This design was run with modified .lib files in place of the original ASAP7 PDK's. Gate delays, capacitances and power were changed (see the excerpt below), so these are not the results of the original ASAP7. The PDK's .lef, .gds and wire RC files are unchanged.

$ cat config.mk
export PLATFORM = asap7
export DESIGN_NAME = serial_rx
export DESIGN_NICKNAME = d
export VERILOG_FILES = /design/src/rtl/serial_pkg.sv /design/src/rtl/byte_fifo.sv /design/src/rtl/serial_rx.sv
export SDC_FILE = /design/constraint.sdc
export NUM_CORES = 1
export LEC_CHECK = 0
export ABC_AREA = 1
export ABC_CLOCK_PERIOD_IN_PS = 425
export BC_NLDM_LIB_FILES = /design/modified/asap7sc7p5t_AO_RVT_FF_nldm_211120.lib /design/modified/asap7sc7p5t_INVBUF_RVT_FF_nldm_220122.lib /design/modified/asap7sc7p5t_OA_RVT_FF_nldm_211120.lib /design/modified/asap7sc7p5t_SIMPLE_RVT_FF_nldm_211120.lib /design/modified/asap7sc7p5t_SEQ_RVT_FF_nldm_220123.lib
export BUFFER_PORTS_ARGS = -buffer_cell BUFx2_ASAP7_75t_R
export CAP_MARGIN = 25
export CORE_MARGIN = 1.2
export CORE_UTILIZATION = 45
export CORNER = BC
export DETAILED_ROUTE_END_ITERATION = 8
export SKIP_CTS_REPAIR_TIMING = 1
export SLEW_MARGIN = 40
export SYNTH_ARGS = -nofsm -noshare
export SYNTH_HDL_FRONTEND = slang
export SYNTH_SLANG_ARGS = --single-unit
$ cat constraint.sdc
# times in ps, capacitances in fF
create_clock -name sysclk -period 425 [get_ports sysclk]
set_input_delay 42.5 -clock sysclk [delete_from_list [all_inputs] [get_ports sysclk]]
set_output_delay 42.5 -clock sysclk [all_outputs]
set_load 2 [all_outputs]
$ cat src/rtl/serial_pkg.sv
// Shared types and constants for the serial receiver slice.
// Build option: SERIAL_RX_PARITY_EN adds an even-parity bit after the data bits.
package serial_pkg;

    localparam int unsigned DEFAULT_CLKS_PER_BIT = 5208;
    localparam int unsigned DATA_BITS            = 8;
    localparam logic        IDLE_LEVEL           = 1'b1;

    typedef enum logic [2:0] {
        IDLE,
        START,
        DATA,
`ifdef SERIAL_RX_PARITY_EN
        PARITY,
`endif
        STOP
    } rx_state_t;

endpackage

$ cat src/rtl/byte_fifo.sv
// Synchronous byte FIFO with extra-MSB pointers; head is presented combinationally.
module byte_fifo
    import serial_pkg::*;
#(
    parameter int unsigned DEPTH = 4
) (
    input  logic                 sysclk,
    input  logic                 reset_n,
    input  logic                 push,
    input  logic [DATA_BITS-1:0] push_data,
    input  logic                 pop,
    output logic [DATA_BITS-1:0] pop_data,
    output logic                 full,
    output logic                 empty
);
    localparam int unsigned AW = $clog2(DEPTH);

    logic [AW:0]          wr_ptr;
    logic [AW:0]          rd_ptr;
    logic [DATA_BITS-1:0] mem [DEPTH];
    logic                 do_push;
    logic                 do_pop;

    assign empty   = (wr_ptr == rd_ptr);
    assign full    = (wr_ptr[AW] != rd_ptr[AW]) && (wr_ptr[AW-1:0] == rd_ptr[AW-1:0]);
    assign do_pop  = pop && !empty;
    // A pop in the same cycle frees the slot the push writes into.
    assign do_push = push && (!full || do_pop);
    assign pop_data = empty ? '0 : mem[rd_ptr[AW-1:0]];

    // Pointer advance on accepted push/pop.
    always_ff @(posedge sysclk or negedge reset_n) begin
        if (!reset_n) begin
            wr_ptr <= '0;
            rd_ptr <= '0;
        end else begin
            if (do_push) wr_ptr <= wr_ptr + 1'b1;
            if (do_pop)  rd_ptr <= rd_ptr + 1'b1;
        end
    end

    // Storage write; contents are don't-care while empty.
    always_ff @(posedge sysclk) begin
        if (do_push) mem[wr_ptr[AW-1:0]] <= push_data;
    end

endmodule

$ cat src/rtl/serial_rx.sv
// UART receiver (8N1, or 8E1 with SERIAL_RX_PARITY_EN) feeding a byte FIFO,
// with sticky frame/overflow (and parity) error flags.
module serial_rx
    import serial_pkg::*;
#(
    parameter int unsigned CLKS_PER_BIT = DEFAULT_CLKS_PER_BIT,
    parameter int unsigned FIFO_DEPTH   = 4
) (
    input  logic       sysclk,
    input  logic       reset_n,
    input  logic       serialIn,
    output logic [7:0] rx_data,
    output logic       rx_valid,
    input  logic       rx_ready,
    output logic       frame_err,
    output logic       overflow,
    input  logic       err_clr,
    output logic       busy
`ifdef SERIAL_RX_PARITY_EN
    ,
    output logic       parity_err
`endif
);
    localparam int unsigned   CW       = $clog2(CLKS_PER_BIT);
    localparam logic [CW-1:0] CNT_LAST = CW'(CLKS_PER_BIT - 1);
    localparam logic [CW-1:0] CNT_HALF = CW'(CLKS_PER_BIT / 2);
    localparam logic [2:0]    LAST_BIT = 3'(DATA_BITS - 1);

    rx_state_t            state;
    rx_state_t            state_n;
    logic                 sync1;
    logic                 sync2;
    logic                 rx_prev;
    logic                 rx_fall;
    logic [CW-1:0]        cnt;
    logic                 bit_end;
    logic [2:0]           bit_idx;
    logic [DATA_BITS-1:0] shreg;
    logic                 cnt_clr;
    logic                 shift_en;
    logic                 stop_ok;
    logic                 ferr_set;
    logic                 ovf_set;
    logic                 push_q;
    logic                 fifo_full;
    logic                 fifo_empty;
    logic                 pop;
`ifdef SERIAL_RX_PARITY_EN
    logic                 perr_set;
    logic                 drop;
`endif

    // Edge detect needs the line previously high, so after a low stop bit
    // no new start is seen until the line has returned to idle.
    assign rx_fall = rx_prev && !sync2;
    assign bit_end = (cnt == CNT_LAST);
    assign busy    = (state != IDLE);

    // Two-flop synchronizer plus history flop for falling-edge detection.
    always_ff @(posedge sysclk or negedge reset_n) begin
        if (!reset_n) begin
            sync1   <= IDLE_LEVEL;
            sync2   <= IDLE_LEVEL;
            rx_prev <= IDLE_LEVEL;
        end else begin
            sync1   <= serialIn;
            sync2   <= sync1;
            rx_prev <= sync2;
        end
    end

    // FSM state register.
    always_ff @(posedge sysclk or negedge reset_n) begin
        if (!reset_n) state <= IDLE;
        else          state <= state_n;
    end

    // Next-state and per-cycle control strobes.
    always_comb begin
        state_n  = state;
        cnt_clr  = 1'b0;
        shift_en = 1'b0;
        stop_ok  = 1'b0;
        ferr_set = 1'b0;
`ifdef SERIAL_RX_PARITY_EN
        perr_set = 1'b0;
`endif
        case (state)
            IDLE: begin
                if (rx_fall) begin
                    state_n = START;
                    cnt_clr = 1'b1;
                end
            end
            START: begin
                if (cnt == CNT_HALF) begin
                    cnt_clr = 1'b1;
                    state_n = sync2 ? IDLE : DATA;
                end
            end
            DATA: begin
                if (bit_end) begin
                    shift_en = 1'b1;
                    if (bit_idx == LAST_BIT) begin
`ifdef SERIAL_RX_PARITY_EN
                        state_n = PARITY;
`else
                        state_n = STOP;
`endif
                    end
                end
            end
`ifdef SERIAL_RX_PARITY_EN
            PARITY: begin
                if (bit_end) begin
                    perr_set = (^shreg) ^ sync2;
                    state_n  = STOP;
                end
            end
`endif
            STOP: begin
                if (bit_end) begin
                    state_n = IDLE;
                    if (sync2) begin
`ifdef SERIAL_RX_PARITY_EN
                        stop_ok = !drop;
`else
                        stop_ok = 1'b1;
`endif
                    end else begin
                        ferr_set = 1'b1;
                    end
                end
            end
            default: state_n = IDLE;
        endcase
    end

    // Bit timer, bit index, shift register and delayed push strobe.
    always_ff @(posedge sysclk or negedge reset_n) begin
        if (!reset_n) begin
            cnt     <= '0;
            bit_idx <= '0;
            shreg   <= '0;
            push_q  <= 1'b0;
`ifdef SERIAL_RX_PARITY_EN
            drop    <= 1'b0;
`endif
        end else begin
            if (state == IDLE || cnt_clr || bit_end) cnt <= '0;
            else                                     cnt <= cnt + 1'b1;
            if (state == START)  bit_idx <= '0;
            else if (shift_en)   bit_idx <= bit_idx + 1'b1;
            if (shift_en) shreg <= {sync2, shreg[DATA_BITS-1:1]};
            push_q <= stop_ok;
`ifdef SERIAL_RX_PARITY_EN
            if (state == START)  drop <= 1'b0;
            else if (perr_set)   drop <= 1'b1;
`endif
        end
    end

    assign pop     = rx_valid && rx_ready;
    assign ovf_set = push_q && fifo_full && !pop;

    // Sticky error flags; clear wins over a same-cycle set.
    always_ff @(posedge sysclk or negedge reset_n) begin
        if (!reset_n) begin
            frame_err  <= 1'b0;
            overflow   <= 1'b0;
`ifdef SERIAL_RX_PARITY_EN
            parity_err <= 1'b0;
`endif
        end else begin
            if (err_clr)       frame_err <= 1'b0;
            else if (ferr_set) frame_err <= 1'b1;
            if (err_clr)       overflow  <= 1'b0;
            else if (ovf_set)  overflow  <= 1'b1;
`ifdef SERIAL_RX_PARITY_EN
            if (err_clr)       parity_err <= 1'b0;
            else if (perr_set) parity_err <= 1'b1;
`endif
        end
    end

    byte_fifo #(
        .DEPTH (FIFO_DEPTH)
    ) u_fifo (
        .sysclk    (sysclk),
        .reset_n   (reset_n),
        .push      (push_q),
        .push_data (shreg),
        .pop       (pop),
        .pop_data  (rx_data),
        .full      (fifo_full),
        .empty     (fifo_empty)
    );

    assign rx_valid = !fifo_empty;

endmodule

$ cat asap7_excerpts/config.mk
# Some lines of asap7/config.mk
# The design's config.mk overrides what is set with ?=.
export DONT_USE_CELLS          = *x1p*_ASAP7* *xp*_ASAP7*
export DONT_USE_CELLS          += SDF* ICG*
export MIN_ROUTING_LAYER       ?= M2
export MIN_CLK_ROUTING_LAYER   ?= M4
export MAX_ROUTING_LAYER       ?= M7
$ cat asap7_excerpts/tech.lef
# Some lines of asap7/lef/asap7_tech_1x_201209.lef
LAYER M1
  TYPE ROUTING ;
  DIRECTION VERTICAL ;
  PITCH 0.036 ;
  WIDTH 0.018 ;
END M1
LAYER M2
  TYPE ROUTING ;
  DIRECTION HORIZONTAL ;
  WIDTH 0.018 ;
  PITCH 0.045 0.036 ;
END M2
LAYER M3
  TYPE ROUTING ;
  DIRECTION VERTICAL ;
  PITCH 0.036 ;
  WIDTH 0.018 ;
END M3
LAYER M4
  TYPE ROUTING ;
  DIRECTION HORIZONTAL ;
  PITCH 0.048 ;
  WIDTH 0.024 ;
END M4
LAYER M5
  TYPE ROUTING ;
  DIRECTION VERTICAL ;
  PITCH 0.048 ;
  WIDTH 0.024 ;
END M5
LAYER M6
  TYPE ROUTING ;
  DIRECTION HORIZONTAL ;
  PITCH 0.064 ;
  WIDTH 0.032 ;
END M6
LAYER M7
  TYPE ROUTING ;
  DIRECTION VERTICAL ;
  PITCH 0.064 ;
  WIDTH 0.032 ;
  TYPE ROUTING ;
  DIRECTION VERTICAL ;
END M7
# Some lines of asap7/lef/asap7sc7p5t_28_R_1x_220121a.lef
SITE asap7sc7p5t
  CLASS CORE ;
  SIZE 0.054 BY 0.270 ;
END asap7sc7p5t
$ cat asap7_excerpts/setRC.tcl
# Some lines of asap7/setRC.tcl
# Resistance in kohm and capacitance in fF, per um of wire. Final timing uses extracted values instead.
set_layer_rc -layer M2 -resistance 4.62311E-02 -capacitance 1.84542E-01
set_layer_rc -layer M3 -resistance 3.63251E-02 -capacitance 1.53955E-01
set_layer_rc -layer M4 -resistance 2.03083E-02 -capacitance 1.89434E-01
set_layer_rc -layer M5 -resistance 1.93005E-02 -capacitance 1.71593E-01
set_layer_rc -layer M6 -resistance 1.18619E-02 -capacitance 1.76146E-01
set_layer_rc -layer M7 -resistance 1.25311E-02 -capacitance 1.47030E-01
set_wire_rc -signal -resistance 3.23151E-02 -capacitance 1.73323E-01
set_wire_rc -clock -resistance 5.13971E-02 -capacitance 1.44549E-01
$ cat asap7_excerpts/modified/cells.lib
/* modified .lib: these are not the original PDK's values */
/* An excerpt, not the whole library; the values are the modified ones that the flow read. It holds,
   for a selection of cell families, the type with the most instances after synthesis of the first
   run. Some cells of the worst setup path after layout of the first run are included. Some of that
   path's arcs have their delay table, with only the index points near the path's slews and loads.
   Of an arc's conditions, only those that set its delay on the path are kept. The other tables are
   samples, cut to their first index points. All files have the units and conditions of the first.
   Other cells, attributes and tables are omitted. */
/* /design/modified/asap7sc7p5t_AO_RVT_FF_nldm_211120.lib (modified) */
library (asap7sc7p5t_AO_RVT_FF_nldm_211120) {
  delay_model : table_lookup;
  capacitive_load_unit (1,ff);
  leakage_power_unit : "1pW";
  time_unit : "1ps";
  voltage_unit : "1V";
  nom_voltage : 0.77;
  lu_table_template (delay_template_7x7_x1) {
    variable_1 : input_net_transition;
    variable_2 : total_output_net_capacitance;
  }
  cell (AO22x1_ASAP7_75t_R) {
    area : 0.13122;
    pin (Y) {
      direction : output;
      function : "(A1 * A2) + (B1 * B2)";
      timing () {
        related_pin : "B1";
        timing_sense : positive_unate;
        timing_type : combinational;
        when : "(!A1 * A2 * B2)";
        cell_fall (delay_template_7x7_x1) {
          index_1 ("20, 40, 80");
          index_2 ("0.72, 1.44, 2.88, 5.76");
          values ( \
            "30.1004, 33.2371, 38.5278, 48.0776", \
            "37.0714, 40.3115, 45.7711, 55.3756", \
            "46.8385, 50.2015, 55.8141, 65.4997" \
          );
        }
      }
    }
    pin (A1) {
      direction : input;
      capacitance : 0.493994;
    }
    pin (A2) {
      direction : input;
      capacitance : 0.536801;
    }
    pin (B1) {
      direction : input;
      capacitance : 0.522988;
    }
    pin (B2) {
      direction : input;
      capacitance : 0.554694;
    }
  }
  cell (AOI21x1_ASAP7_75t_R) {
    area : 0.11664;
    leakage_power () {
      value : 84.8322;
    }
    pin (Y) {
      direction : output;
      function : "(!A1 * !B) + (!A2 * !B)";
    }
    pin (A1) {
      direction : input;
      capacitance : 1.47535;
    }
    pin (A2) {
      direction : input;
      capacitance : 1.29683;
    }
    pin (B) {
      direction : input;
      capacitance : 1.47753;
    }
  }
}
/* /design/modified/asap7sc7p5t_INVBUF_RVT_FF_nldm_220122.lib (modified) */
library (asap7sc7p5t_INVBUF_RVT_FF_nldm_211120) {
  lu_table_template (delay_template_7x7_x1) {
    variable_1 : input_net_transition;
    variable_2 : total_output_net_capacitance;
  }
  cell (BUFx2_ASAP7_75t_R) {
    area : 0.0729;
    leakage_power () {
      value : 102.635;
    }
    pin (Y) {
      direction : output;
      function : "A";
      timing () {
        related_pin : "A";
        timing_sense : positive_unate;
        timing_type : combinational;
        cell_fall (delay_template_7x7_x1) {
          index_1 ("5, 10");
          index_2 ("1.44, 2.88");
          values ( \
            "12.0556, 14.045", \
            "13.5297, 15.5206" \
          );
        }
      }
    }
    pin (A) {
      direction : input;
      capacitance : 0.565501;
    }
  }
  cell (INVx1_ASAP7_75t_R) {
    area : 0.04374;
    leakage_power () {
      value : 22.8313;
    }
    pin (Y) {
      direction : output;
      function : "!A";
      timing () {
        related_pin : "A";
        timing_sense : negative_unate;
        timing_type : combinational;
        cell_rise (delay_template_7x7_x1) {
          index_1 ("40, 80");
          index_2 ("1.44, 2.88, 5.76");
          values ( \
            "20.9252, 29.1594, 41.6277", \
            "28.2747, 39.251, 56.0365" \
          );
        }
      }
    }
    pin (A) {
      direction : input;
      capacitance : 0.587996;
    }
  }
}
/* /design/modified/asap7sc7p5t_OA_RVT_FF_nldm_211120.lib (modified) */
library (asap7sc7p5t_OA_RVT_FF_nldm_211120) {
  lu_table_template (delay_template_7x7_x1) {
    variable_1 : input_net_transition;
    variable_2 : total_output_net_capacitance;
  }
  power_lut_template (power_template_7x7_x1) {
    variable_1 : input_transition_time;
    variable_2 : total_output_net_capacitance;
  }
  cell (OA21x2_ASAP7_75t_R) {
    area : 0.10206;
    pin (Y) {
      direction : output;
      function : "(A1 * B) + (A2 * B)";
      timing () {
        related_pin : "A2";
        timing_sense : positive_unate;
        timing_type : combinational;
        cell_fall (delay_template_7x7_x1) {
          index_1 ("10, 20");
          index_2 ("1.44, 2.88");
          values ( \
            "25.0544, 28.389", \
            "29.1643, 32.515" \
          );
        }
      }
    }
    pin (A1) {
      direction : input;
      capacitance : 0.680193;
    }
    pin (A2) {
      direction : input;
      capacitance : 0.713339;
    }
    pin (B) {
      direction : input;
      capacitance : 0.699953;
    }
  }
  cell (OAI21x1_ASAP7_75t_R) {
    area : 0.11664;
    leakage_power () {
      value : 73.2597;
    }
    pin (Y) {
      direction : output;
      function : "(!A1 * !A2) + (!B)";
      internal_power () {
        related_pin : "B";
        when : "(!A1 * A2)";
        rise_power (power_template_7x7_x1) {
          index_1 ("5, 10, 20");
          index_2 ("0.72, 1.44, 2.88");
          values ( \
            "0.63663, 0.64894, 0.666061", \
            "0.621882, 0.62931, 0.645005", \
            "0.622058, 0.627695, 0.633568" \
          );
        }
      }
    }
    pin (A1) {
      direction : input;
      capacitance : 1.36313;
    }
    pin (A2) {
      direction : input;
      capacitance : 1.18681;
    }
    pin (B) {
      direction : input;
      capacitance : 1.51678;
    }
  }
}
/* /design/modified/asap7sc7p5t_SIMPLE_RVT_FF_nldm_211120.lib (modified) */
library (asap7sc7p5t_SIMPLE_RVT_FF_nldm_250407) {
  lu_table_template (delay_template_7x7) {
    variable_1 : input_net_transition;
    variable_2 : total_output_net_capacitance;
  }
  power_lut_template (power_template_7x7) {
    variable_1 : input_transition_time;
    variable_2 : total_output_net_capacitance;
  }
  cell (AND2x2_ASAP7_75t_R) {
    area : 0.08748;
    cell_leakage_power : 107.84;
    leakage_power () {
      value : 107.84;
    }
    pin (Y) {
      direction : output;
      function : "(A * B)";
      timing () {
        related_pin : "A";
        timing_sense : positive_unate;
        timing_type : combinational;
        cell_rise (delay_template_7x7) {
          index_1 ("5, 10");
          index_2 ("1.44, 2.88");
          values ( \
            "19.3509, 22.6644", \
            "20.6426, 23.9529" \
          );
        }
      }
    }
    pin (A) {
      direction : input;
      capacitance : 0.63339;
    }
    pin (B) {
      direction : input;
      capacitance : 0.646252;
    }
  }
  cell (NAND2x1_ASAP7_75t_R) {
    area : 0.08748;
    cell_leakage_power : 65.7205;
    leakage_power () {
      value : 65.7205;
    }
    pin (Y) {
      direction : output;
      function : "(!A) + (!B)";
      timing () {
        related_pin : "A";
        timing_sense : negative_unate;
        timing_type : combinational;
        cell_rise (delay_template_7x7) {
          index_1 ("5, 10, 20");
          index_2 ("0.72, 1.44, 2.88");
          values ( \
            "7.75494, 9.7572, 13.6493", \
            "9.39398, 11.4082, 15.3268", \
            "12.2943, 14.6909, 18.764" \
          );
        }
      }
      internal_power () {
        related_pin : "B";
        rise_power (power_template_7x7) {
          index_1 ("5, 10, 20");
          index_2 ("0.72, 1.44, 2.88");
          values ( \
            "0.461006, 0.504028, 0.543393", \
            "0.420464, 0.457791, 0.501207", \
            "0.406132, 0.428462, 0.458419" \
          );
        }
      }
    }
    pin (A) {
      direction : input;
      capacitance : 1.43504;
    }
    pin (B) {
      direction : input;
      capacitance : 1.43713;
    }
  }
  cell (NOR2x1_ASAP7_75t_R) {
    area : 0.08748;
    cell_leakage_power : 45.8729;
    leakage_power () {
      value : 45.8729;
    }
    pin (Y) {
      direction : output;
      function : "(!A * !B)";
      timing () {
        related_pin : "B";
        timing_sense : negative_unate;
        timing_type : combinational;
        cell_fall (delay_template_7x7) {
          index_1 ("40, 80");
          index_2 ("5.76, 11.52, 23.04");
          values ( \
            "27.6975, 41.1089, 67.0592", \
            "36.0661, 52.8242, 79.6375" \
          );
        }
      }
    }
    pin (A) {
      direction : input;
      capacitance : 1.30733;
    }
    pin (B) {
      direction : input;
      capacitance : 1.32503;
    }
  }
  cell (OR4x1_ASAP7_75t_R) {
    area : 0.10206;
    cell_leakage_power : 55.315;
    leakage_power () {
      value : 55.315;
    }
    pin (Y) {
      direction : output;
      function : "(A) + (B) + (C) + (D)";
      timing () {
        related_pin : "A";
        timing_sense : positive_unate;
        timing_type : combinational;
        cell_rise (delay_template_7x7) {
          index_1 ("5, 10, 20");
          index_2 ("0.72, 1.44, 2.88");
          values ( \
            "8.25666, 9.96144, 13.1586", \
            "9.4364, 11.1432, 14.3498", \
            "11.0626, 12.8035, 16.0373" \
          );
        }
      }
    }
    pin (A) {
      direction : input;
      capacitance : 0.873717;
    }
    pin (B) {
      direction : input;
      capacitance : 0.816148;
    }
    pin (C) {
      direction : input;
      capacitance : 0.814404;
    }
    pin (D) {
      direction : input;
      capacitance : 0.838489;
    }
  }
  cell (TIEHIx1_ASAP7_75t_R) {
    area : 0.04374;
    cell_leakage_power : 0.778361;
    leakage_power () {
      value : 0.778361;
    }
    pin (H) {
      direction : output;
      function : "1";
    }
  }
  cell (XOR2x2_ASAP7_75t_R) {
    area : 0.16038;
    cell_leakage_power : 154.566;
    leakage_power () {
      value : 154.566;
    }
    pin (Y) {
      direction : output;
      function : "(A * !B) + (!A * B)";
      timing () {
        related_pin : "A";
        timing_sense : non_unate;
        timing_type : combinational;
        cell_rise (delay_template_7x7) {
          index_1 ("5, 10");
          index_2 ("1.44, 2.88");
          values ( \
            "26.7568, 29.7514", \
            "28.4565, 31.4558" \
          );
        }
      }
    }
    pin (A) {
      direction : input;
      capacitance : 0.946035;
    }
    pin (B) {
      direction : input;
      capacitance : 1.02765;
    }
  }
}
/* /design/modified/asap7sc7p5t_SEQ_RVT_FF_nldm_220123.lib (modified) */
library (asap7sc7p5t_SEQ_RVT_FF_nldm_220123) {
  lu_table_template (delay_template_7x7) {
    variable_1 : input_net_transition;
    variable_2 : total_output_net_capacitance;
  }
  power_lut_template (passive_power_template_7x1) {
    variable_1 : input_transition_time;
  }
  cell (DFFASRHQNx1_ASAP7_75t_R) {
    area : 0.37908;
    leakage_power () {
      value : 245.966;
    }
    pin (QN) {
      direction : output;
      function : "IQN";
      timing () {
        related_pin : "CLK";
        timing_sense : non_unate;
        timing_type : rising_edge;
        cell_fall (delay_template_7x7) {
          index_1 ("10, 20");
          index_2 ("5.76, 11.52");
          values ( \
            "65.4551, 83.0099", \
            "68.6249, 86.1766" \
          );
        }
      }
    }
    pin (CLK) {
      direction : input;
      capacitance : 0.583656;
      internal_power () {
        when : "(!D * !RESETN * !SETN * !QN)";
        rise_power (passive_power_template_7x1) {
          index_1 ("5, 10");
          values ( \
            "0.61548, 0.606574" \
          );
        }
      }
    }
    pin (D) {
      direction : input;
      capacitance : 0.723178;
    }
    pin (RESETN) {
      direction : input;
      capacitance : 0.931374;
    }
    pin (SETN) {
      direction : input;
      capacitance : 1.35077;
    }
    ff (IQN,IQNN) {
      clear : "!SETN";
      clocked_on : "CLK";
      next_state : "!D";
      preset : "!RESETN";
    }
  }
}
(results with the modified .lib)
The excerpt's cells in the synthesized netlist of the first run.
Instances and area: NAND2x1 (count 43, total area 3.762 µm²); NOR2x1 (count 42, total area 3.674 µm²); INVx1 (count 42, total area 1.837 µm²); OAI21x1 (count 40, total area 4.666 µm²); DFFASRHQNx1 (count 38, total area 14.405 µm²); OR4x1 (count 19, total area 1.939 µm²); BUFx2 (count 19, total area 1.385 µm²); AOI21x1 (count 17, total area 1.983 µm²); XOR2x2 (count 12, total area 1.925 µm²); OA21x2 (count 9, total area 0.919 µm²); AO22x1 (count 8, total area 1.050 µm²); AND2x2 (count 3, total area 0.262 µm²); TIEHIx1 (count 1, total area 0.044 µm²); types not in the excerpt (11) (count 78, total area 14.347 µm²); total (count 371, total area 52.196 µm²).

Worst setup path after layout of the first run, arc by arc. With extracted wires. A load is pins plus wire; the timer also models wire resistance, so a delay can differ from the table's value at that load.

Kind: reg-to-output. Clock arrival at the launching flip-flop: 43.1 ps.

Arcs: DFFASRHQNx1 (pins CLK to QN, edge in and out rise to fall, input wire delay 0.0 ps, slew at the input 17.8 ps, load 11.02 fF, arc delay 82.8 ps); INVx1 (pins A to Y, edge in and out fall to rise, input wire delay 1.4 ps, slew at the input 78.1 ps, load 2.09 fF, arc delay 32.7 ps); NOR2x1 (pins B to Y, edge in and out rise to fall, input wire delay 0.1 ps, slew at the input 40.9 ps, load 5.86 fF, arc delay 27.2 ps); AO22x1 (pins B1 to Y, edge in and out fall to fall, input wire delay 1.0 ps, slew at the input 41.8 ps, load 1.73 fF, arc delay 41.7 ps); OA21x2 (pins A2 to Y, edge in and out fall to fall, input wire delay 0.3 ps, slew at the input 18.6 ps, load 0.64 fF, arc delay 26.7 ps); BUFx2 (pins A to Y, edge in and out fall to fall, input wire delay 0.1 ps, slew at the input 8.5 ps, load 2.11 fF, arc delay 13.9 ps).

Arrival time: 271.3 ps. Data required time: 382.5 ps. Path slack: 111.2 ps.

(results with the modified .lib)
==> results.toml, run 1 <==
[outcome]
status = "finished clean"

[logic_synthesis]
synthCells = 371
synth_compound_area_share_pct = 18.2
syn_area_per_cell_um2 = 0.141
synth_comb_area_leader = "simple AND/OR/NAND/NOR gates"
ys.flop_type = "DFFASRHQNx1"
syn-cell-area_um2 = 52.2
synth-simple-area-share_pct = 23.5
synth-adder-area-share_pct = 0
yosys.area_share.xor_xnor_pct = 5.53
synth.distinct_cells = 24
synth_seq_cells = 70
synth_warnings = 1
ys_seq_area_share_pct = 45.5
async_flop_share_pct = 54.3

[floorplanning]
die-area_um2 = 173
die_w_um = 13.2
fp.coreArea_um2 = 113
ioPinCount = 17
num_rows = 39
start_util_pct = 46.4
die_h_um = 13.2

[cells_and_area]
nNetsFinal = 418
regArea_um2 = 23.7
fin_util_pct = 51.8
syn_to_final_growth_pct = 11.8
fin_cells = 496
n_antenna_cell = 0
multi_input_area_um2 = 24.6
drive_above_1_share_pct = 17.2
nFillCells = 596

[setup_path]
cp.arrival_ps = 271
crit_required_ps = 383
cp_max_fo = 11
crit_path_end_kind = "output pin"
crit_type = "reg2out"
startpoint_type = "flop"

[power]
worst_ir_drop_vdd_mv = 11.3
finalPower_mw = 1.28
leakage_nw = 32.1
cellPowerDensity_nw_per_um2 = 21900

[placement]
dp_cells = 479
pre_cts_ws_ps = 118
dp_hpwl_um = 574
io_buffers = 16
routabilityCongestion = 0.538

[timing]
relSlewSlack_pct = 52.8
finalMaxSlewViolations = 0
worst_pin_slew_ps = 151
period_minus_slack_ps = 314
clock_skew_ps = 3.13
finalSetupTns_ps = 0
finalCritPeriodShare_pct = 73.8
grt_setup_unrepaired = "no"
setup_slack_ps = 111
timing.fmax_ghz = 3.19
hold_viol = 0
finalSetupViolations = 0

[route]
route.vias.total = 3037
wirelength_um = 791
dr.pass1.iters = 3
wl_per_cell_um = 1.59
via_per_inst = 6.12
drc = 0
ant_nets = 0
drt_iter0_markers = 70

[clock_tree]
cts_max_level = 3
clock_latency_ps = 43
cts_sinks = 70
cts_root_buf = "BUFx4"
clockBufferDepth = 2
path_clk_slew_ps = 18
cts_made_buffers = 9
tritoncts = "done"

[worst_hold_path]
hold_path_class = "in2reg"

[global_routing]
grt_max_degree = 39
grt_pass1_vias = 2934
grt.overflow.total = 0
grt_pass1_wl_mm = 1.36
track_usage_pct = 5.96

[flow_run]
cap_violations = 0
==> metal layers <==
layer	vias up	wire length (um)	GRT usage, %
M7	-	0	0
M6	0	0	0
M5	0	20	2.22
M4	21	31	1.71
M3	63	380	11.5
M2	1711	358	13.7
M1	1242	-	-
==> power breakdown <==
| group | internal (mW) | total [mW] | switching (mW) | leakage, nW |
|---|---|---|---|---|
| clock network | 0.294 | 0.402 | 0.107 | 2.94 |
| registers | 0.429 | 0.462 | 0.0326 | 10.3 |
| logic | 0.238 | 0.418 | 0.180 | 18.8 |
==> registers in the layout (all words and copies together), names as in the netlist <==
| register | count |
|---|---|
| frame_err | 1 |
| u_fifo.rd_ptr | 3 |
| cnt | 13 |
| rx_prev | 1 |
| push_q | 1 |
| shreg | 8 |
| sync1 | 1 |
| overflow | 1 |
| u_fifo.mem | 32 |
| u_fifo.wr_ptr | 3 |
| sync2 | 1 |
| bit_idx | 3 |
| state | 2 |
==> cells by family (layout without fill, tap and decap cells) <==
logic type / Yosys count / after routing
other cells: 1 / 38
flops: 70 / 70
buf+inv: 67 / 77
xor+xnor: 18 / 18
simple gates: 131 / 131
compound gates: 84 / 84
==> placed cells by master (no fill, tap or decap), types with 2 or more instances in the layout <==
| cell | count |
|---|---|
| AND2x2 | 3 |
| OA21x2 | 9 |
| BUFx24 | 2 |
| NOR3x1 | 5 |
| OR3x1 | 7 |
| AOI21x1 | 17 |
| OR2x2 | 7 |
| BUFx3 | 2 |
| TIEHIx1 | 38 |
| OAI21x1 | 40 |
| DFFHQNx1 | 32 |
| AND3x1 | 2 |
| BUFx12 | 2 |
| XNOR2x2 | 6 |
| OR4x1 | 19 |
| BUFx2 | 17 |
| DFFASRHQNx1 | 38 |
| NOR2x1 | 42 |
| XOR2x2 | 12 |
| AO22x1 | 8 |
| BUFx4 | 9 |
| INVx1 | 42 |
| NAND3x1 | 2 |
| NAND2x1 | 43 |
| AO21x1 | 10 |
==> worst max-delay path, stage by stage (launching register included) <==
cell	delay, ps
DFFASRHQNx1	83
INVx1	33
NOR2x1	27
AO22x1	42
OA21x2	27
BUFx2	14
==> synthesized netlist by cell type, types with 7 or more instances <==
master / n / area share [%]
OR2x2: 7 / 1.2
OAI21x1: 40 / 8.9
DFFHQNx1: 32 / 18
BUFx2: 19 / 2.7
INVx1: 42 / 3.5
XOR2x2: 12 / 3.7
NOR2x1: 42 / 7.0
OA21x2: 9 / 1.8
OR3x1: 7 / 1.2
DFFASRHQNx1: 38 / 28
AO21x1: 10 / 1.7
AOI21x1: 17 / 3.8
AO22x1: 8 / 2.0
NAND2x1: 43 / 7.2
OR4x1: 19 / 3.7
==> path summary, 6_finish.rpt <==
kind / startpoint / end / cells after the start / slack [ps]
setup / recovery: u_fifo.rd_ptr[0]$_DFFE_PN0P_ / rx_data[2] / 5 / 111
setup reg to reg: push_q$_DFF_PN0_ / u_fifo.wr_ptr[2]$_DFFE_PN0P_ / 4 / 112
min in group asynchronous: reset_n / u_fifo.rd_ptr[0]$_DFFE_PN0P_ / 1 / 12
hold / removal: serialIn / sync1$_DFF_PN1_ / 2 / 5
hold reg to reg: sync1$_DFF_PN1_ / sync2$_DFF_PN1_ / 1 / 37
max in group asynchronous: reset_n / sync1$_DFF_PN1_ / 1 / 341
==> cell type report <==
class                   count  share of cell area [%]
tie cells                  38                    2.85
repair buffers             19                    2.42
inverters                  42                    3.15
clock buffers              14                    4.42
multi-input cells         233                    42.2
clock inverters             2                   0.375
flip-flops and latches     70                    40.7
well taps                  78                    3.90
==> per-stage QoR <==
stage / area, um^2 / hold slack (ps)
2_1_floorplan: 53.8 / 13.4
3_3_place_gp: 55.5 / 37.0
3_5_place_dp: 55.5 / 37.3
4_1_cts: 58.3 / -6.83
5_1_grt: 58.4 / 1.60
6_report: 58.4 / 4.71
Note: power is estimated with default switching activity, not from simulation.
==> run 2, diff against run 1 <==
Settings changed: ABC_AREA 1 to 0, ABC_CLOCK_PERIOD_IN_PS 425 to 280, PLACE_DENSITY from default to 0.66.
Clock period 425 ps to 280 ps, I/O delays scaled along.
(results with the modified .lib)
==> results.toml, run 2 <==
[outcome]
status = "finished clean"

[placement]
routabilityCongestion = 0.521
dp_hpwl_um = 545
io_buffers = 16

[floorplanning]
die_h_um = 13.0
die-area_um2 = 169
start_util_pct = 46.9
die_w_um = 13.0
ioPinCount = 17
num_rows = 38
fp.coreArea_um2 = 108

[timing]
finalCritPeriodShare_pct = 98.3
finalMaxSlewViolations = 0
period_minus_slack_ps = 275
clock_skew_ps = 4.74
finalSetupTns_ps = 0
finalSetupViolations = 0
grt_setup_unrepaired = "no"
worst_pin_slew_ps = 128
timing.fmax_ghz = 3.63
hold_viol = 0
relSlewSlack_pct = 60.1

[power]
leakage_nw = 37.7
worst_ir_drop_vdd_mv = 7.96
cellPowerDensity_nw_per_um2 = 22500

[global_routing]
grt_max_degree = 39
track_usage_pct = 5.90
grt.overflow.total = 0
grt_pass1_vias = 2828
grt_pass1_wl_mm = 1.28

[cells_and_area]
drive_above_1_share_pct = 36.8
largest_register_ffs = 32
layout_common_cells = "NAND2x1, DFFASRHQNx1, TIEHIx1"
nFillCells = 581
final_common_cell = "NAND2x1"
nNetsFinal = 408
syn_to_final_growth_pct = 12.6
fin_util_pct = 52.8
n_antenna_cell = 0

[logic_synthesis]
yosysMostFrequentCell = "NAND2x1"
syn-cell-area_um2 = 50.6
async_flop_share_pct = 54.3
ys_seq_area_share_pct = 46.9
ys.flop_type = "DFFASRHQNx1"
synth_largest_area_cell = "DFFASRHQNx1"
synth_seq_cells = 70
synth_common_cells = "NAND2x1, DFFASRHQNx1, INVx1"
synth_top_area_share_pct = 28.5
synth.area.top_cells = "DFFASRHQNx1, DFFHQNx1, NAND2x1, AOI21x1, OA21x2"
synthCells = 352
synth.distinct_cells = 33
syn_area_per_cell_um2 = 0.144
synth_warnings = 1

[setup_path]
crit_required_ps = 252
cp.arrival_ps = 247
crit_path_end_kind = "output pin"
startpoint_type = "flop"
crit_type = "reg2out"
cp_max_fo = 33
regToRegSetupSlack_ps = 39

[route]
drc = 0
wl_per_cell_um = 1.59
wirelength_um = 769
drt_iter0_markers = 77
dr.pass1.iters = 2
ant_nets = 0
route.vias.total = 3029
via_per_inst = 6.26

[clock_tree]
clock_latency_ps = 44
path_clk_slew_ps = 28
clockBufferDepth = 2
cts_made_buffers = 9
cts_root_buf = "BUFx2"
tritoncts = "done"
cts_sinks = 70
cts_max_level = 3

[flow_run]
cap_violations = 0

[worst_hold_path]
hold_path_class = "in2reg"
run 2: cell families (layout without fill, tap and decap cells):
logic type | after synthesis | count (layout) | share of synthesized area [%]
AND/OR/NAND/NOR | 122 | 122 | 22.9
other | 1 | 38 | 0.0864
flip-flops | 70 | 70 | 46.9
XOR/XNOR | 13 | 13 | 4.12
buffers and inverters | 64 | 83 | 7.92
AO/OA/AOI/OAI | 82 | 82 | 18.1
run 2: final cells by class:
| class | instances | area (um^2) | area share (%) |
|---|---|---|---|
| clock inverters | 2 | 0.204 | 0.358 |
| repair buffers | 33 | 2.55 | 4.48 |
| clock buffers | 14 | 2.29 | 4.02 |
| flip-flops and latches | 70 | 23.7 | 41.6 |
| inverters | 34 | 1.50 | 2.63 |
| well taps | 76 | 2.22 | 3.89 |
| multi-input cells | 217 | 22.8 | 40.1 |
| tie cells | 38 | 1.66 | 2.92 |
run 2: worst max-delay path, stage by stage, from the launching register on:
cell	delay [ps]
DFFASRHQNx1	57
BUFx3	34
OA211x2	56
OA21x2	25
BUFx2	14
run 2: power breakdown:
group / internal, mW / leakage (nW) / switching [mW]
logic: 0.0819 / 24.0 / 0.0410
registers: 0.595 / 11.2 / 0.0270
clock network: 0.375 / 2.54 / 0.164
total: 1.05 / 37.7 / 0.232
run 2: layer usage:
layer | global-route usage (%) | part of all wire, % | up-vias | routed length, um
M7 | 0 | 0 | - | 0
M4 | 2.05 | 5.9 | 20 | 45
M3 | 11.7 | 50 | 78 | 381
M6 | 0 | 0 | 0 | 0
M1 | - | - | 1230 | -
M2 | 13.0 | 42 | 1701 | 320
M5 | 2.16 | 2.6 | 0 | 20
run 2: metrics by stage:
| stage | total power [mW] | hold WS [ps] | cells | cell area, um^2 | worst slack [ps] |
|---|---|---|---|---|---|
| final | 1.28 | 6.09 | 484 | 57.0 | 4.63 |
| after global routing | 1.31 | 2.14 | 484 | 57.0 | 4.06 |
| after CTS | 1.28 | -25.0 | 477 | 56.5 | -0.788 |
| after detailed placement | 0.763 | 27.0 | 461 | 54.0 | 44.1 |
| after global placement | 0.762 | 26.9 | 461 | 54.0 | 46.2 |
| after floorplan | 0.765 | -1.14 | 389 | 52.2 | 52.3 |
run 2: path summary, 6_finish.rpt:
path | from | endpoint | cells after the start
max | u_fifo.rd_ptr[0]$_DFFE_PN0P_ | rx_data[2] | 4
min | err_clr | overflow$_DFFE_PN0P_ | 4
min reg2reg | sync1$_DFF_PN1_ | sync2$_DFF_PN1_ | 1
min in group asynchronous | reset_n | bit_idx[0]$_DFFE_PN0P_ | 2
max in group asynchronous | reset_n | rx_prev$_DFF_PN1_ | 2
max reg2reg | cnt[0]$_DFF_PN0_ | cnt[12]$_DFF_PN0_ | 5
==> run 3, diff against run 2 <==
Settings changed: CORE_MARGIN 1.2 to 1, RECOVER_POWER from default to 50.
(results with the modified .lib)
==> results.toml, run 3 (synthesis gave the netlist of run 2 again) <==
[outcome]
status = "finished, violations left"
failed_checks = "hold timing"

[clock_tree]
clock_latency_ps = 42
tritoncts = "done"
cts_sinks = 70
cts_made_buffers = 9
clockBufferDepth = 2
cts_max_level = 3
cts_root_buf = "BUFx2"
path_clk_slew_ps = 26

[placement]
dp_hpwl_um = 549
io_buffers = 16
routabilityCongestion = 0.519
dpl-instance-area_um2 = 54.0
dp_cells = 461

[floorplanning]
die-area_um2 = 159
num_rows = 38
die_w_um = 12.6
ioPinCount = 17
start_util_pct = 46.9
die_h_um = 12.6
fp.coreArea_um2 = 108

[timing]
grt_setup_unrepaired = "no"
period_minus_slack_ps = 265
relSlewSlack_pct = 58.1
worst_pin_slew_ps = 134
finalSetupTns_ps = 0
timing.fmax_ghz = 3.78
finalMaxSlewViolations = 0
hold_slack_ps = -3.43
clock_skew_ps = 3.75
finalCritPeriodShare_pct = 94.6
hold_viol = 2
finalSetupViolations = 0

[route]
wl_m4_um = 43
drc = 0
wl_per_cell_um = 1.56
wirelength_um = 755
drt_iter0_markers = 109
ant_nets = 0
via_per_inst = 6.32
route.m3.wl_um = 380
dr.pass1.iters = 2
route.vias.total = 3054
m2_length_um = 309

[setup_path]
critPathSlowestCell = "DFFASRHQNx1"
crit_type = "reg2out"
crit_chain = "BUFx3 > OA211x2 > OA21x2 > BUFx2"
cp_max_fo = 33
endpoint = "rx_data[3]"
r2r_end = "u_fifo.mem[1][3]$_DFFE_PP_"
cp-startpoint = "u_fifo.rd_ptr[0]$_DFFE_PN0P_"
r2r-start = "u_fifo.wr_ptr[1]$_DFFE_PN0P_"
rr_worst_depth = 6
critPathMaxStageDelay_ps = 56
startpoint_type = "flop"
cp.arrival_ps = 237
regToRegSetupSlack_ps = 37
crit_required_ps = 252
crit_path_end_kind = "output pin"

[cells_and_area]
final_common_cell = "NAND2x1"
largest_register_ffs = 32
n_antenna_cell = 0
layout_common_cells = "NAND2x1, DFFASRHQNx1, TIEHIx1"
stdcell_area_um2 = 56.4
fin_cells = 483
nNetsFinal = 407
drive_above_1_share_pct = 35.9
nFillCells = 575
syn_to_final_growth_pct = 11.3
fin_util_pct = 52.2

[power]
leakage_nw = 36.9
cellPowerDensity_nw_per_um2 = 20600
worst_ir_drop_vdd_mv = 6.68

[global_routing]
track_usage_pct = 6.20
grt_pass1_wl_mm = 1.31
grt_max_degree = 39
grt.overflow.total = 0
grt_pass1_vias = 2870

[flow_run]
cap_violations = 0

[worst_hold_path]
hold_path_class = "in2async"
-- run 3: stage by stage --
step	hold WS, ps	worst slack [ps]	total power [mW]
CTS	-23.3	10.2	1.16
floorplan	-1.14	52.3	0.765
global placement	26.9	45.4	0.762
detailed placement	26.9	46.1	0.763
global route	2.35	2.94	1.19
finish	-3.43	15.2	1.16
-- run 3: final cells by class --
type	count	area (um^2)	share of cell area, %
flip-flops and latches	70	23.7	42.1
multi-input cells	217	22.8	40.5
repair buffers	32	2.51	4.45
well taps	76	2.22	3.93
tie cells	38	1.66	2.95
clock buffers	12	1.65	2.92
inverters	34	1.49	2.64
clock inverters	4	0.277	0.492
-- run 3: power by group --
| group | internal [mW] | total (mW) | switching, mW | leakage (nW) |
|---|---|---|---|---|
| clock | 0.266 | 0.418 | 0.151 | 1.78 |
| combinational | 0.0815 | 0.122 | 0.0410 | 23.9 |
| sequential | 0.595 | 0.622 | 0.0273 | 11.2 |
-- run 3: per-layer routing --
layer | track usage, % | share of wire, % | vias to the layer above
M4 | 1.60 | 5.7 | 24
M2 | 13.5 | 41 | 1704
M7 | 0 | 0 | -
M6 | 0 | 0 | 0
M3 | 12.6 | 50 | 98
M5 | 2.60 | 2.8 | 0
M1 | - | - | 1228
-- run 3: critical path: cells and delay by family, from the launching register on --
kind / cells / cell delay (ps)
compound gates: 2 / 76
buf+inv: 2 / 52
flops: 1 / 56
-- run 3: how the worst min path moves through the flow --
| stage | start | to | slack, ps | cells past startpoint |
|---|---|---|---|---|
| floorplan | reset_n | rx_prev$_DFF_PN1_ | -1 | 0 |
| global placement | serialIn | sync1$_DFF_PN1_ | 27 | 1 |
| detailed placement | serialIn | sync1$_DFF_PN1_ | 27 | 1 |
| CTS | serialIn | sync1$_DFF_PN1_ | -23 | 1 |
| global route | reset_n | bit_idx[1]$_DFFE_PN0P_ | 2 | 1 |
| finish | reset_n | bit_idx[1]$_DFFE_PN0P_ | -3 | 1 |
